**config.mk**
```make
export PLATFORM = asap7
export DESIGN_NAME = manual_drive_fsm_flat
export DESIGN_NICKNAME = d
export VERILOG_FILES = /design/src/rtl/manual_drive_fsm_if.sv /design/src/rtl/manual_drive_fsm.sv /design/src/flat_wrapper.sv
export SDC_FILE = /design/constraint.sdc
export NUM_CORES = 1
export LEC_CHECK = 0
export BUFFER_PORTS_ARGS = -buffer_cell BUFx2_ASAP7_75t_R
export CAP_MARGIN = 15
export CELL_PAD_IN_SITES_DETAIL_PLACEMENT = 0
export CELL_PAD_IN_SITES_GLOBAL_PLACEMENT = 1
export CORE_MARGIN = 0.75
export CORE_UTILIZATION = 48
export CORNER = TC
export DETAILED_ROUTE_END_ITERATION = 7
export PLACE_DENSITY = 0.9
export SLEW_MARGIN = 20
export SYNTH_ARGS = -nofsm -noshare
export SYNTH_HDL_FRONTEND = slang
export SYNTH_SLANG_ARGS = --single-unit
```
**constraint.sdc**
```tcl
# times in ps, capacitances in fF
create_clock -name sys_clk -period 420 [get_ports sys_clk]
set_input_delay 63 -clock sys_clk [delete_from_list [all_inputs] [get_ports sys_clk]]
set_output_delay 63 -clock sys_clk [all_outputs]
set_load 5 [all_outputs]
```
**src/rtl/manual_drive_fsm_if.sv**
```systemverilog
// manual_drive_fsm_if
//   Bundles the car-side levels that feed the manual-driving controller and
//   the indicator/state outputs it produces.
//   master : the surrounding car logic (drives switches, reads indicators)
//   slave  : manual_drive_fsm
//   Inputs  to slave : power_on, clutch, throttle, brake, reverse,
//                      left_btn, right_btn
//   Outputs of slave : car_state[1:0], kill, reverse_show, turn_show[1:0],
//                      mileage[MILE_W-1:0]
interface manual_drive_fsm_if #(
  parameter int MILE_W = 24
);
  logic              power_on;
  logic              clutch;
  logic              throttle;
  logic              brake;
  logic              reverse;
  logic              left_btn;
  logic              right_btn;
  logic [1:0]        car_state;
  logic              kill;
  logic              reverse_show;
  logic [1:0]        turn_show;
  logic [MILE_W-1:0] mileage;

  modport master (
    output power_on, clutch, throttle, brake, reverse, left_btn, right_btn,
    input  car_state, kill, reverse_show, turn_show, mileage
  );

  modport slave (
    input  power_on, clutch, throttle, brake, reverse, left_btn, right_btn,
    output car_state, kill, reverse_show, turn_show, mileage
  );
endinterface

```
**src/rtl/manual_drive_fsm.sv**
```systemverilog
// manual_drive_fsm
//   Manual-driving controller: tracks NOT_STARTING / STARTING / MOVING from
//   the driving switches, requests a stall (kill) on illegal operation,
//   blinks the turn indicators, mirrors the reverse switch and counts
//   mileage units while moving.
// Ports
//   sys_clk : single system clock
//   rst     : synchronous, active-high reset
//   io      : manual_drive_fsm_if.slave (switch levels in, indicators out)
// Parameters
//   TICK_CYCLES  : MOVING cycles per mileage unit
//   BLINK_CYCLES : half-period of the turn blink, in cycles
//   MILE_W       : mileage counter width
// All outputs come straight from registers.
module manual_drive_fsm #(
  parameter int TICK_CYCLES  = 100_000_000,
  parameter int BLINK_CYCLES = 50_000_000,
  parameter int MILE_W       = 24
) (
  input  logic               sys_clk,
  input  logic               rst,
  manual_drive_fsm_if.slave  io
);

  localparam int TW = (TICK_CYCLES  > 1) ? $clog2(TICK_CYCLES)  : 1;
  localparam int BW = (BLINK_CYCLES > 1) ? $clog2(BLINK_CYCLES) : 1;
  localparam logic [TW-1:0] TICK_LAST  = TW'(TICK_CYCLES - 1);
  localparam logic [BW-1:0] BLINK_LAST = BW'(BLINK_CYCLES - 1);

  typedef enum logic [1:0] {
    NOT_STARTING = 2'b00,
    STARTING     = 2'b01,
    MOVING       = 2'b10
  } state_t;

  state_t            state;
  logic              killQ;
  logic              revQ;
  logic              revShowQ;
  logic [1:0]        turnQ;
  logic [MILE_W-1:0] mileQ;
  logic [TW-1:0]     tickCnt;
  logic [BW-1:0]     blinkCnt;
  logic              blinkPh;

  logic revChange;
  logic oneBtn;

  assign revChange = io.reverse != revQ;
  assign oneBtn    = io.left_btn ^ io.right_btn;

  always_ff @(posedge sys_clk) begin
    // Reverse history is kept even while unpowered so a gear change made
    // with the car off is not mistaken for one made while driving.
    revQ <= io.reverse;

    if (rst || !io.power_on) begin
      state    <= NOT_STARTING;
      killQ    <= 1'b0;
      revShowQ <= 1'b0;
      turnQ    <= 2'b00;
      mileQ    <= '0;
      tickCnt  <= '0;
      blinkCnt <= '0;
      blinkPh  <= 1'b0;
    end else begin
      killQ    <= 1'b0;
      revShowQ <= io.reverse;

      // Free-running blink prescaler; phase flips on each wrap.
      if (blinkCnt == BLINK_LAST) begin
        blinkCnt <= '0;
        blinkPh  <= ~blinkPh;
      end else begin
        blinkCnt <= blinkCnt + 1'b1;
      end

      // Hazard beats single-side turn and is shown in any state.
      if (io.left_btn && io.right_btn)
        turnQ <= 2'b11;
      else if (oneBtn && state != NOT_STARTING)
        turnQ <= {io.left_btn & blinkPh, io.right_btn & blinkPh};
      else
        turnQ <= 2'b00;

      // Mileage prescaler only runs in MOVING and keeps its partial count
      // across stops, so short hops still accumulate into whole units.
      if (state == MOVING) begin
        if (tickCnt == TICK_LAST) begin
          tickCnt <= '0;
          if (mileQ != {MILE_W{1'b1}})
            mileQ <= mileQ + 1'b1;
        end else begin
          tickCnt <= tickCnt + 1'b1;
        end
      end

      case (state)
        NOT_STARTING: begin
          // Throttle without clutch stalls the engine; it re-fires every
          // cycle it is held until power is dropped upstream.
          if (io.throttle && !io.clutch)
            killQ <= 1'b1;
          else if (io.throttle && io.clutch && !io.brake)
            state <= STARTING;
        end
        STARTING: begin
          if (io.brake)
            state <= NOT_STARTING;
          else if (io.throttle && !io.clutch)
            state <= MOVING;
        end
        MOVING: begin
          // Shifting into/out of reverse while moving without the clutch
          // stalls; checked ahead of brake so it wins a same-cycle brake.
          if (revChange && !io.clutch) begin
            killQ <= 1'b1;
            state <= NOT_STARTING;
          end else if (io.brake) begin
            state <= NOT_STARTING;
          end else if (io.clutch || !io.throttle) begin
            state <= STARTING;
          end
        end
        default: state <= NOT_STARTING;
      endcase
    end
  end

  assign io.car_state    = state;
  assign io.kill         = killQ;
  assign io.reverse_show = revShowQ;
  assign io.turn_show    = turnQ;
  assign io.mileage      = mileQ;

endmodule

```
**src/flat_wrapper.sv**
```systemverilog
// flat-port wrapper written by rule: the top's interface ports become plain ports
module manual_drive_fsm_flat 
#(
  parameter int TICK_CYCLES  = 100_000_000,
  parameter int BLINK_CYCLES = 50_000_000,
  parameter int MILE_W       = 24
)
  (sys_clk, rst, io_power_on, io_clutch, io_throttle, io_brake, io_reverse, io_left_btn, io_right_btn, io_car_state, io_kill, io_reverse_show, io_turn_show, io_mileage);
  manual_drive_fsm_if #(.MILE_W(MILE_W)) io_i ();
  input  logic sys_clk;
  input  logic rst;
  input wire logic [$bits(io_i.power_on)-1:0] io_power_on;
  input wire logic [$bits(io_i.clutch)-1:0] io_clutch;
  input wire logic [$bits(io_i.throttle)-1:0] io_throttle;
  input wire logic [$bits(io_i.brake)-1:0] io_brake;
  input wire logic [$bits(io_i.reverse)-1:0] io_reverse;
  input wire logic [$bits(io_i.left_btn)-1:0] io_left_btn;
  input wire logic [$bits(io_i.right_btn)-1:0] io_right_btn;
  output wire logic [$bits(io_i.car_state)-1:0] io_car_state;
  output wire logic [$bits(io_i.kill)-1:0] io_kill;
  output wire logic [$bits(io_i.reverse_show)-1:0] io_reverse_show;
  output wire logic [$bits(io_i.turn_show)-1:0] io_turn_show;
  output wire logic [$bits(io_i.mileage)-1:0] io_mileage;
  assign io_i.power_on = io_power_on;
  assign io_i.clutch = io_clutch;
  assign io_i.throttle = io_throttle;
  assign io_i.brake = io_brake;
  assign io_i.reverse = io_reverse;
  assign io_i.left_btn = io_left_btn;
  assign io_i.right_btn = io_right_btn;
  assign io_car_state = io_i.car_state;
  assign io_kill = io_i.kill;
  assign io_reverse_show = io_i.reverse_show;
  assign io_turn_show = io_i.turn_show;
  assign io_mileage = io_i.mileage;
  manual_drive_fsm #(.TICK_CYCLES(TICK_CYCLES), .BLINK_CYCLES(BLINK_CYCLES), .MILE_W(MILE_W)) u_core (.sys_clk(sys_clk), .rst(rst), .io(io_i));
endmodule
```
# Yosys cells after proc, flatten, opt, wreduce, memory -nomap -nowiden
# Cells that the tools add are included.
# totals
reg_bits	85
in_bits	9
out_inout_bits	30
# op_classes
addsub	3
eq_ne	10
muxes	14
bitwise_logic	4
reduce_logical	17
# ops
cell	n
adder 27 x 1 -> 27 bit, second input constant	1
equality test 27 bit, second input constant	1
2-to-1 mux 27 bit	1
adder 26 x 1 -> 26 bit, second input constant	1
equality test 26 bit, second input constant	1
adder 24 x 1 -> 24 bit, second input constant	1
inequality test 24 bit, second input constant	1
2-to-1 mux 2 bit	9
logical AND 1 bit	6
case mux 2 bit (3 select lines)	1
zero test 1 bit	4
inequality test 4 bit, second input constant	1
AND reduction 4 bit	1
inequality test 3 x 2 -> 1 bit, second input constant	1
AND reduction 3 bit	1
AND 1 bit	2
equality test 2 x 1 -> 1 bit, second input constant	1
equality test 2 bit, second input constant	1
zero test 2 bit	1
logical OR 1 bit	2
2-to-1 mux 1 bit	2
inequality test 2 x 1 -> 1 bit, second input constant	1
inequality test 2 bit, second input constant	1
case mux 1 bit (2 select lines)	1
5 further kinds	5

# Logic depth before layout (Yosys ltp)
# Gate-level depths: netlist of run 1.
# logic_depth
depth_word	6
ltp_mapped	8
mapped_depth_nobuf	6

# Least setup slack after synthesis of run 1
# OpenSTA, ideal clock, no wires.
# synth_path
path_type	register to register
startpoint	reg u_core.tickCnt[1]
endpoint	reg u_core.tickCnt[22]
setup_time_ps	14.9
t_arrival_ps	345.1
required_ps	405.1
slack_ps	60.0
stages_incl_launch_ff	8
cell_sequence	DFFHQNx1 > OR3x1 > OR4x2 > OR5x1 > BUFx3 > OR5x1 > XOR2x2 > AND2x4
# synth_via
elab_chain_cells	2
elab_cells_between_ends	3
# synth_lines
item	line_no	source
start, declared	manual_drive_fsm.sv:42	logic [TW-1:0] tickCnt;
start signal, assigned	manual_drive_fsm.sv:94	tickCnt <= tickCnt + 1'b1;
adder 27 x 1 -> 27 bit / equality test 27 bit (equally long branches)	manual_drive_fsm.sv:94, manual_drive_fsm.sv:89	
2-to-1 mux 27 bit (*)	manual_drive_fsm.sv:89	if (tickCnt == TICK_LAST) begin
# Mark *: on every way between the ends. The rest lies on a longest branch, timed or not.
# A chain may end at the register's enable or synchronous reset.

# Worst setup path in the final report of run 1
# layout_path
startpoint	reg u_core.blinkCnt[1]
endpoint	reg u_core.blinkCnt[22]
# layout_via
elab_chain_cells	2
elab_cells_between_ends	3
# layout_lines
item	line_no	source
start, declared	manual_drive_fsm.sv:43	logic [BW-1:0] blinkCnt;
start signal, assigned	manual_drive_fsm.sv:75	blinkCnt <= blinkCnt + 1'b1;
branches (longest 2 deep; another with adder 26 x 1 -> 26 bit)	n/a	
# Several ways; the timed one is not identified.

==> reports/results.tsv, run 1 <==
metric	value	unit
slowest_stage	OR4x1	
diodes	0	
design_area	64.6	um^2
syn_nets	456	
synth_ff_type	DFFHQNx1	
cp_max_fo	9	
criticalPathCategory	reg -> reg	
tns	0	ps
drt_wl_total	915	um
drtIter0Drc	71	
ys_warn_count	1	
dp.final_hpwl	679	um
avgViaCountPerCell	6.79	
rows	40	
pre_cts_ws	45.1	ps
yosysTopAreaCell	DFFHQNx1	
ys_top_cells_by_area	DFFHQNx1 42%, AND3x1 7.9%, OR3x1 5.8%	
outcome	completed	
initial_core_util	49.3	%
synth_area	58.7	um^2
tritoncts	done	
rsz0062_at_grt	no	
crit_top_cell	OR4x1	
nets	491	
clock_sinks	85	
port_buffers	38	
clkSlewWorstSetupHoldPaths	27	ps
crit_path_cell_trace	OR5x1 > OR3x1 > OR4x1 > OR4x1 > XOR2x2 > AND2x2	
start_kind	flop	
hp-class	in -> reg	
crit_arrival	426	ps
finalMaxSlewViolations	0	
gp_congestion	0.533	
fin_util	54.3	%
grt-ovfl-total	0	
wire_per_inst	1.61	um
drive_above_1_share	30.0	%
io_pins	39	
clockBufferDepth	2	
ys_async_sr_fraction	0	%
hold_violations	0	
grt_max_degree	41	
grt_usage	7.25	%
ant_nets	0	
dp_cells	550	
final.fill_count	595	
max_freq	2680	MHz
syn_inst	447	
htree_levels	3	
tightest_slew	148	ps
yosys-top-cells-count	85 x DFFHQNx1, 53 x AND3x1, 43 x INVx1	
cp_slowest_stage_delay	68	ps
period_share	88.7	%
timing.hold.ws	17.9	ps
cts_setup_buffers	0	
path_buf_inv	0	
synth_top_area_share	42.3	%
worstPathRequired	473	ps
ys_types	29	
post-route-min-period	372	ps
dieHeight	12.6	um
vias	3849	
max-slew-margin-rel	53.8	%
pwr_density_cell	6390	nW/um^2
drcViolationCount	0	
firstDrtPassIters	3	
worstSkewPairLatency	64	ps
synth_most_common_cell	DFFHQNx1	
finalPower	0.413	mW
skew	4.18	ps
area_growth_syn_to_layout	10.2	%
ys_seq_area_share	42.3	%
setup_viol	0	
cts_root_buf	BUFx4	
synth-seq-cells	85	
crit_family	simple AND/OR/NAND/NOR gates	
fin_cells	567	
grt_pass1_vias	3605	
grt_pass1_wl	1540	um
cts-buffers-inserted	9	
syn_area_per_cell	0.131	um^2
die-area	158	um^2
maxCapViolCount	0	
die_w	12.6	um
fin_ws	47.6	ps
core_area	119	um^2
cp-end-kind	flop	
irDropWorstVdd	4260	uV
p_leak	59.8	nW
post_dp_cell_area	62.6	um^2
kinds of logic after synthesis:
kind of cell | Yosys count | synth area share, %
DFF | 85 | 42.3
and+or+nand+nor | 219 | 34.6
AOI/OAI and AO/OA | 58 | 11.1
buffers and inverters | 62 | 5.79
xor gates and xnor gates | 23 | 6.29
final cells by class:
type	count	area (um^2)	share of cell area [%]
Clock buffer	13	1.66	2.57
Clock inverter	3	0.292	0.451
Inverter	44	1.98	3.07
Multi-Input combinational cell	300	30.5	47.1
Sequential cell	85	24.8	38.3
Tap cell	80	2.33	3.61
Timing Repair Buffer	42	3.11	4.80
worst reg2reg max path: cells and delay by family, from the launching register on:
| kind | cells | stage delay, ps |
|---|---|---|
| AND/OR/NAND/NOR | 5 | 256 |
| XOR/XNOR | 1 | 37 |
| flip-flops | 1 | 67 |
worst paths after layout:
path | from | to | slack (ps) | depth (start not counted)
setup reg to reg | u_core.blinkCnt[1]$_SDFF_PP0_ | u_core.blinkCnt[22]$_SDFF_PP0_ | 48 | 6
hold reg to reg | u_core.io.mileage[23]$_SDFFE_PP0P_ | u_core.io.mileage[23]$_SDFFE_PP0P_ | 57 | 1
hold / removal | io_brake | u_core.io.car_state[0]$_SDFFE_PP0P_ | 18 | 3
setup / recovery | u_core.blinkCnt[1]$_SDFF_PP0_ | u_core.blinkCnt[22]$_SDFF_PP0_ | 48 | 6
timing repair:
| item | 4_1_cts | 5_1_grt |
|---|---|---|
| resized for setup | 0 | 0 |
| endpoints found under the hold margin | 0 | 1 |
| setup endpoints to repair | 0 | 0 |
| hold buffers | 0 | 1 |
placed cells by master (no fill, tap or decap), types with 7 or more instances in the layout:
cell	netlist	final
AND2x2	29	29
BUFx4	0	9
NAND2x1	24	24
AO21x1	11	11
DFFHQNx1	85	85
AND3x1	53	53
NOR2x1	15	15
INVx1	43	43
BUFx2	15	40
XNOR2x2	10	10
AND4x1	13	13
OA21x2	8	8
OR3x1	39	39
OR4x1	13	13
XOR2x2	13	13
OR2x2	14	14
OAI21x1	19	19
OA211x2	10	10
OR5x1	10	10
AOI21x1	7	7
flip-flops by register name (all words and copies together), names as in the netlist:
signal                  flops
u_core.io.reverse_show      1
u_core.io.kill              1
u_core.revQ                 1
u_core.io.turn_show         2
u_core.blinkCnt            26
u_core.io.car_state         2
u_core.io.mileage          24
u_core.blinkPh              1
u_core.tickCnt             27
routing by layer:
metal / up-vias / wire (um) / GRT usage, %
M1: 1610 / - / -
M4: 34 / 49 / 2.44
M6: 0 / 0 / 0
M7: - / 0 / 0
M5: 0 / 18 / 2.14
M2: 2082 / 388 / 16.2
M3: 123 / 459 / 14.5
where the power goes:
group / internal [mW] / switching [mW] / leakage (nW)
combinational: 0.00428 / 0.00745 / 38.7
sequential: 0.238 / 0.000784 / 18.6
clock: 0.0774 / 0.0847 / 2.49
(Power assumes the default switching activity.)
==> inputs of run 2 (changes only) <==
==> constraint.sdc (replaced) <==
# times in ps, capacitances in fF
create_clock -name sys_clk -period 420 [get_ports sys_clk]
set_input_delay 42 -clock sys_clk [delete_from_list [all_inputs] [get_ports sys_clk]]
set_output_delay 42 -clock sys_clk [all_outputs]
set_load 5 [all_outputs]
==> run 2 against run 1 <==
Core utilization up 0.25 points; highest routed layer unchanged; sequential share of layout area down 0.17 points; count of clock-buffer cells in the layout unchanged.
==> reports/results.tsv, run 2 (synthesis gave the netlist of run 1 again) <==
metric	value	unit	change
worstPathRequired	473	ps	about the same
firstDrtPassIters	3		unchanged
final_cell_mix	85 x DFFHQNx1, 53 x AND3x1, 44 x BUFx2		was 85 x DFFHQNx1, 53 x AND3x1, 43 x INVx1
crit_arrival	426	ps	about the same
tightest_slew	147	ps	was 148 ps
worst-path-stages	6		unchanged
wl_m2	389	um	was 388 um
setup_viol	0		unchanged
cp_max_fo	9		unchanged
skew	4.39	ps	was 4.18 ps
p_leak	60.1	nW	was 59.8 nW
cts_resized	0		unchanged
io_pins	39		unchanged
holdPathStages	3		unchanged
drtIter0Drc	84		was 71
maxCapViolCount	0		unchanged
hp-class	in -> reg		unchanged
clkSlewWorstSetupHoldPaths	26	ps	was 27 ps
max_freq	2690	MHz	was 2680 MHz
grt_usage	7.32	%	was 7.25%
tns	0	ps	unchanged
crit_family	simple AND/OR/NAND/NOR gates		unchanged
crit_top_cell	OR4x1		unchanged
largest_register_ffs	27		unchanged
reg2reg_depth	6		unchanged
clock_sinks	85		unchanged
wl_m3	464	um	was 459 um
rsz0062_at_grt	no		unchanged
finalMaxSlewViolations	0		unchanged
worstSkewPairLatency	65	ps	was 64 ps
cts-buffers-inserted	9		unchanged
diodes	0		unchanged
rows	40		unchanged
initial_core_util	49.3	%	unchanged
criticalPathCategory	reg -> reg		unchanged
grt_pass1_vias	3636		was 3605
fin_cells	571		was 567
port_buffers	38		unchanged
grt_max_degree	41		unchanged
wl_m4	51	um	was 49 um
grt-ovfl-total	0		unchanged
irDropWorstVdd	4270	uV	was 4260 uV
clockBufferDepth	2		unchanged
die_w	12.6	um	unchanged
period_share	88.6	%	was 88.7%
cts_setup_buffers	0		unchanged
grt_pass1_wl	1560	um	was 1540 um
cts_hold_buf	5		was 0
slowest_stage	OR4x1		unchanged
dp_cells	550		unchanged
path_buf_inv	0		unchanged
crit_path_cell_trace	OR5x1 > OR3x1 > OR4x1 > OR4x1 > XOR2x2 > AND2x2		unchanged
finalPower	0.414	mW	was 0.413 mW
gp_congestion	0.533		unchanged
tritoncts	done		unchanged
outcome	completed		unchanged
start_kind	flop		unchanged
ant_nets	0		unchanged
drcViolationCount	0		unchanged
fin_ws	47.8	ps	was 47.6 ps
post-route-min-period	372	ps	about the same
cp_slowest_stage_delay	68	ps	about the same
htree_levels	3		unchanged
pre_cts_ws	45.1	ps	unchanged
hold_violations	0		unchanged
vias	3897		was 3849
drive_above_1_share	30.5	%	was 30.0%
pwr_density_cell	6380	nW/um^2	was 6390 nW/um^2
drt_wl_total	925	um	was 915 um
wire_per_inst	1.62	um	was 1.61 um
avgViaCountPerCell	6.82		was 6.79
dp.final_hpwl	679	um	unchanged
die-area	158	um^2	unchanged
max-slew-margin-rel	54.2	%	was 53.8%
cp-end-kind	flop		unchanged
area_growth_syn_to_layout	10.7	%	was 10.2%
final_common_cell	DFFHQNx1		unchanged
timing.hold.ws	4.90	ps	was 17.9 ps
core_area	119	um^2	unchanged
top_register	u_core.tickCnt		unchanged
dieHeight	12.6	um	unchanged
nets	495		was 491
cts_root_buf	BUFx4		unchanged
[run 2: cell types whose count changed in the layout (fill, tap and decap cells not counted)]
cell   change
BUFx2      +4
[run 2: power breakdown]
group	leakage [nW]	switching [mW]	internal (mW)
combinational	39.0	0.00758	0.00468
sequential	18.6	0.000786	0.238
clock	2.49	0.0853	0.0774
[run 2: layout make-up]
cell class	count	area, um^2
Tap cell	80	2.33
Inverter	44	1.98
Timing Repair Buffer	46	3.40
Sequential cell	85	24.8
Fill cell	593	54.0
Clock buffer	13	1.66
Clock inverter	3	0.292
Multi-Input combinational cell	300	30.5
[run 2: metrics by stage]
| step | util, % | cell area, um^2 |
|---|---|---|
| after floorplan | - | 58.7 |
| after global placement | 52.6 | 62.6 |
| after detailed placement | 52.6 | 62.6 |
| after CTS | 54.6 | 64.9 |
| after global routing | 54.6 | 64.9 |
| final | 54.6 | 64.9 |
[run 2: final timing paths]
kind,slack (ps),startpoint,endpoint
setup / recovery,48,u_core.blinkCnt[1]$_SDFF_PP0_,u_core.blinkCnt[22]$_SDFF_PP0_
hold reg to reg,57,u_core.io.mileage[23]$_SDFFE_PP0P_,u_core.io.mileage[23]$_SDFFE_PP0P_
hold / removal,5,rst,u_core.io.reverse_show$_SDFF_PP0_
setup reg to reg,48,u_core.blinkCnt[1]$_SDFF_PP0_,u_core.blinkCnt[22]$_SDFF_PP0_
[run 2: tightest hold or removal path, stage by stage]
cell,delay (ps)
BUFx2,13
INVx1,11
AND3x1,19
[run 2: per-layer routing]
metal | vias up | GRT usage, % | part of all wire, %
M1 | 1618 | - | -
M2 | 2111 | 16.4 | 42
M3 | 135 | 14.7 | 50
M4 | 33 | 2.44 | 5.5
M5 | 0 | 2.19 | 2.1
M6 | 0 | 0 | 0
M7 | - | 0 | 0
==> inputs of run 3 (changes only) <==
Settings changed: GPL_TIMING_DRIVEN set to 0.
==> run 3 against run 2 <==
Count of clock-buffer cells in the layout fell by 1; fmax fell by 3.0%; combinational power rose by 9.8%; highest routed layer unchanged; largest cell class unchanged; largest power group unchanged; worst setup slack got worse by 11 ps; global-route usage rose by 0.34 points.
==> reports/results.tsv, run 3 (synthesis gave the netlist of run 1 again) <==
metric	value	unit	change
vias	3876		was 3897
crit_arrival	436	ps	was 426 ps
final_cell_mix	85 x DFFHQNx1, 58 x BUFx2, 53 x AND3x1		was 85 x DFFHQNx1, 53 x AND3x1, 44 x BUFx2
skew	4.18	ps	was 4.39 ps
reg2reg_depth	7		was 6
fin_util	55.5	%	was 54.6%
worstSkewPairLatency	64	ps	was 65 ps
diodes	0		unchanged
worstPathRequired	472	ps	was 473 ps
gp_congestion	0.551		was 0.533
crit_path_cell_trace	OR3x1 > OR4x2 > OR5x1 > BUFx3 > OR5x1 > XOR2x2 > AND2x4		was OR5x1 > OR3x1 > OR4x1 > OR4x1 > XOR2x2 > AND2x2
pwr_density_cell	6300	nW/um^2	was 6380 nW/um^2
dieHeight	12.6	um	unchanged
criticalPathCategory	reg -> reg		unchanged
cts_setup_buffers	0		unchanged
dp_cells	565		was 550
final_common_cell	DFFHQNx1		unchanged
crit_family	simple AND/OR/NAND/NOR gates		unchanged
p_leak	62.2	nW	was 60.1 nW
cp-end-kind	flop		unchanged
clkSlewWorstSetupHoldPaths	25	ps	was 26 ps
crit_top_cell	OR5x1		was OR4x1
nets	510		was 495
avgViaCountPerCell	6.64		was 6.82
slowest_stage	DFFHQNx1		was OR4x1
drtIter0Drc	77		was 84
path_buf_inv	1		was 0
fin_ws	36.4	ps	was 47.8 ps
start_kind	flop		unchanged
design_area	66.0	um^2	was 64.9 um^2
max_freq	2610	MHz	was 2690 MHz
post-route-min-period	384	ps	was 372 ps
dp.final_hpwl	708	um	was 679 um
htree_levels	3		unchanged
cp_slowest_stage_delay	71	ps	was 68 ps
largest_register_ffs	27		unchanged
post_dp_cell_area	63.8	um^2	was 62.6 um^2
tightest_slew	116	ps	was 147 ps
pre_cts_ws	43.3	ps	was 45.1 ps
hp-class	in -> reg		unchanged
port_buffers	38		unchanged
grt_pass1_wl	1630	um	was 1560 um
die-area	158	um^2	unchanged
wire_per_inst	1.63	um	was 1.62 um
cts_resized	0		unchanged
top_register	u_core.tickCnt		unchanged
irDropWorstVdd	3740	uV	was 4270 uV
grt-ovfl-total	0		unchanged
holdPathStages	3		unchanged
initial_core_util	49.3	%	unchanged
cp_max_fo	7		was 9
cts_root_buf	BUFx4		unchanged
rsz0062_at_grt	no		unchanged
period_share	91.3	%	was 88.6%
io_pins	39		unchanged
setup_viol	0		unchanged
fin_cells	584		was 571
rows	40		unchanged
maxCapViolCount	0		unchanged
tns	0	ps	unchanged
grt_pass1_vias	3682		was 3636
cts_hold_buf	5		unchanged
outcome	completed		unchanged
drive_above_1_share	32.3	%	was 30.5%
drcViolationCount	0		unchanged
cts-buffers-inserted	9		unchanged
die_w	12.6	um	unchanged
grt_max_degree	14		was 41
ant_nets	0		unchanged
max-slew-margin-rel	63.7	%	was 54.2%
core_area	119	um^2	unchanged
area_growth_syn_to_layout	12.6	%	was 10.7%
finalMaxSlewViolations	0		unchanged
worst-path-stages	7		was 6
tritoncts	done		unchanged
clockBufferDepth	2		unchanged
drt_wl_total	953	um	was 925 um
clock_sinks	85		unchanged
grt_usage	7.67	%	was 7.32%
hold_violations	0		unchanged
firstDrtPassIters	3		unchanged
run 3: cell count changes in the layout (fill, tap and decap cells not counted):
cell    previous run  this run
INVx6              1         0
BUFx2             44        58
BUFx3              3         2
INVx3              1         2
BUFx4f             2         0
BUFx6f             0         1
INVx5              2         1
BUFx10             0         2
run 3: path summary, 6_finish.rpt:
path,from,to,slack (ps)
setup reg to reg,u_core.tickCnt[1]$_SDFFE_PP0P_,u_core.tickCnt[22]$_SDFFE_PP0P_,36
hold / removal,io_clutch,u_core.io.kill$_SDFF_PP0_,5
setup / recovery,u_core.tickCnt[1]$_SDFFE_PP0P_,u_core.tickCnt[22]$_SDFFE_PP0P_,36
hold reg to reg,u_core.io.mileage[23]$_SDFFE_PP0P_,u_core.io.mileage[23]$_SDFFE_PP0P_,58
run 3: per-layer routing:
| layer | global-route usage, % | wire length [um] | part of all wire, % | vias up |
|---|---|---|---|---|
| M7 | 0 | 0 | 0 | - |
| M6 | 0 | 0 | 0 | 0 |
| M5 | 2.76 | 24 | 2.5 | 0 |
| M4 | 2.02 | 53 | 5.6 | 32 |
| M3 | 14.7 | 468 | 49 | 151 |
| M2 | 18.0 | 407 | 43 | 2047 |
| M1 | - | - | - | 1646 |
run 3: layout make-up:
| type | count | area, um^2 |
|---|---|---|
| timing repair buffer | 43 | 3.13 |
| sequential | 85 | 24.8 |
| inverter | 44 | 1.98 |
| clock buffer | 12 | 1.76 |
| fill | 626 | 52.9 |
| multi-input combinational | 300 | 30.5 |
| clock inverter | 2 | 0.146 |
| buffer | 18 | 1.41 |
| tap | 80 | 2.33 |
run 3: worst register-to-register path: cells and delay by family (launching register included):
family	cells	stage delay, ps
xor+xnor	1	45
buf+inv	1	26
flops	1	71
simple gates	5	230
run 3: report_power, final:
part / total (mW) / leakage (nW) / switching [mW] / internal (mW)
Sequential: 0.239 / 18.6 / 0.000578 / 0.239
Clock: 0.163 / 2.56 / 0.0794 / 0.0841
Combinational: 0.0135 / 41.0 / 0.00813 / 0.00531
run 3: through the flow:
| step | hold WS, ps | power [mW] |
|---|---|---|
| floorplan | 31.4 | 0.259 |
| global placement | 55.6 | 0.262 |
| detailed placement | 55.4 | 0.262 |
| CTS | 3.25 | 0.418 |
| global route | 2.83 | 0.426 |
| finish | 5.40 | 0.416 |
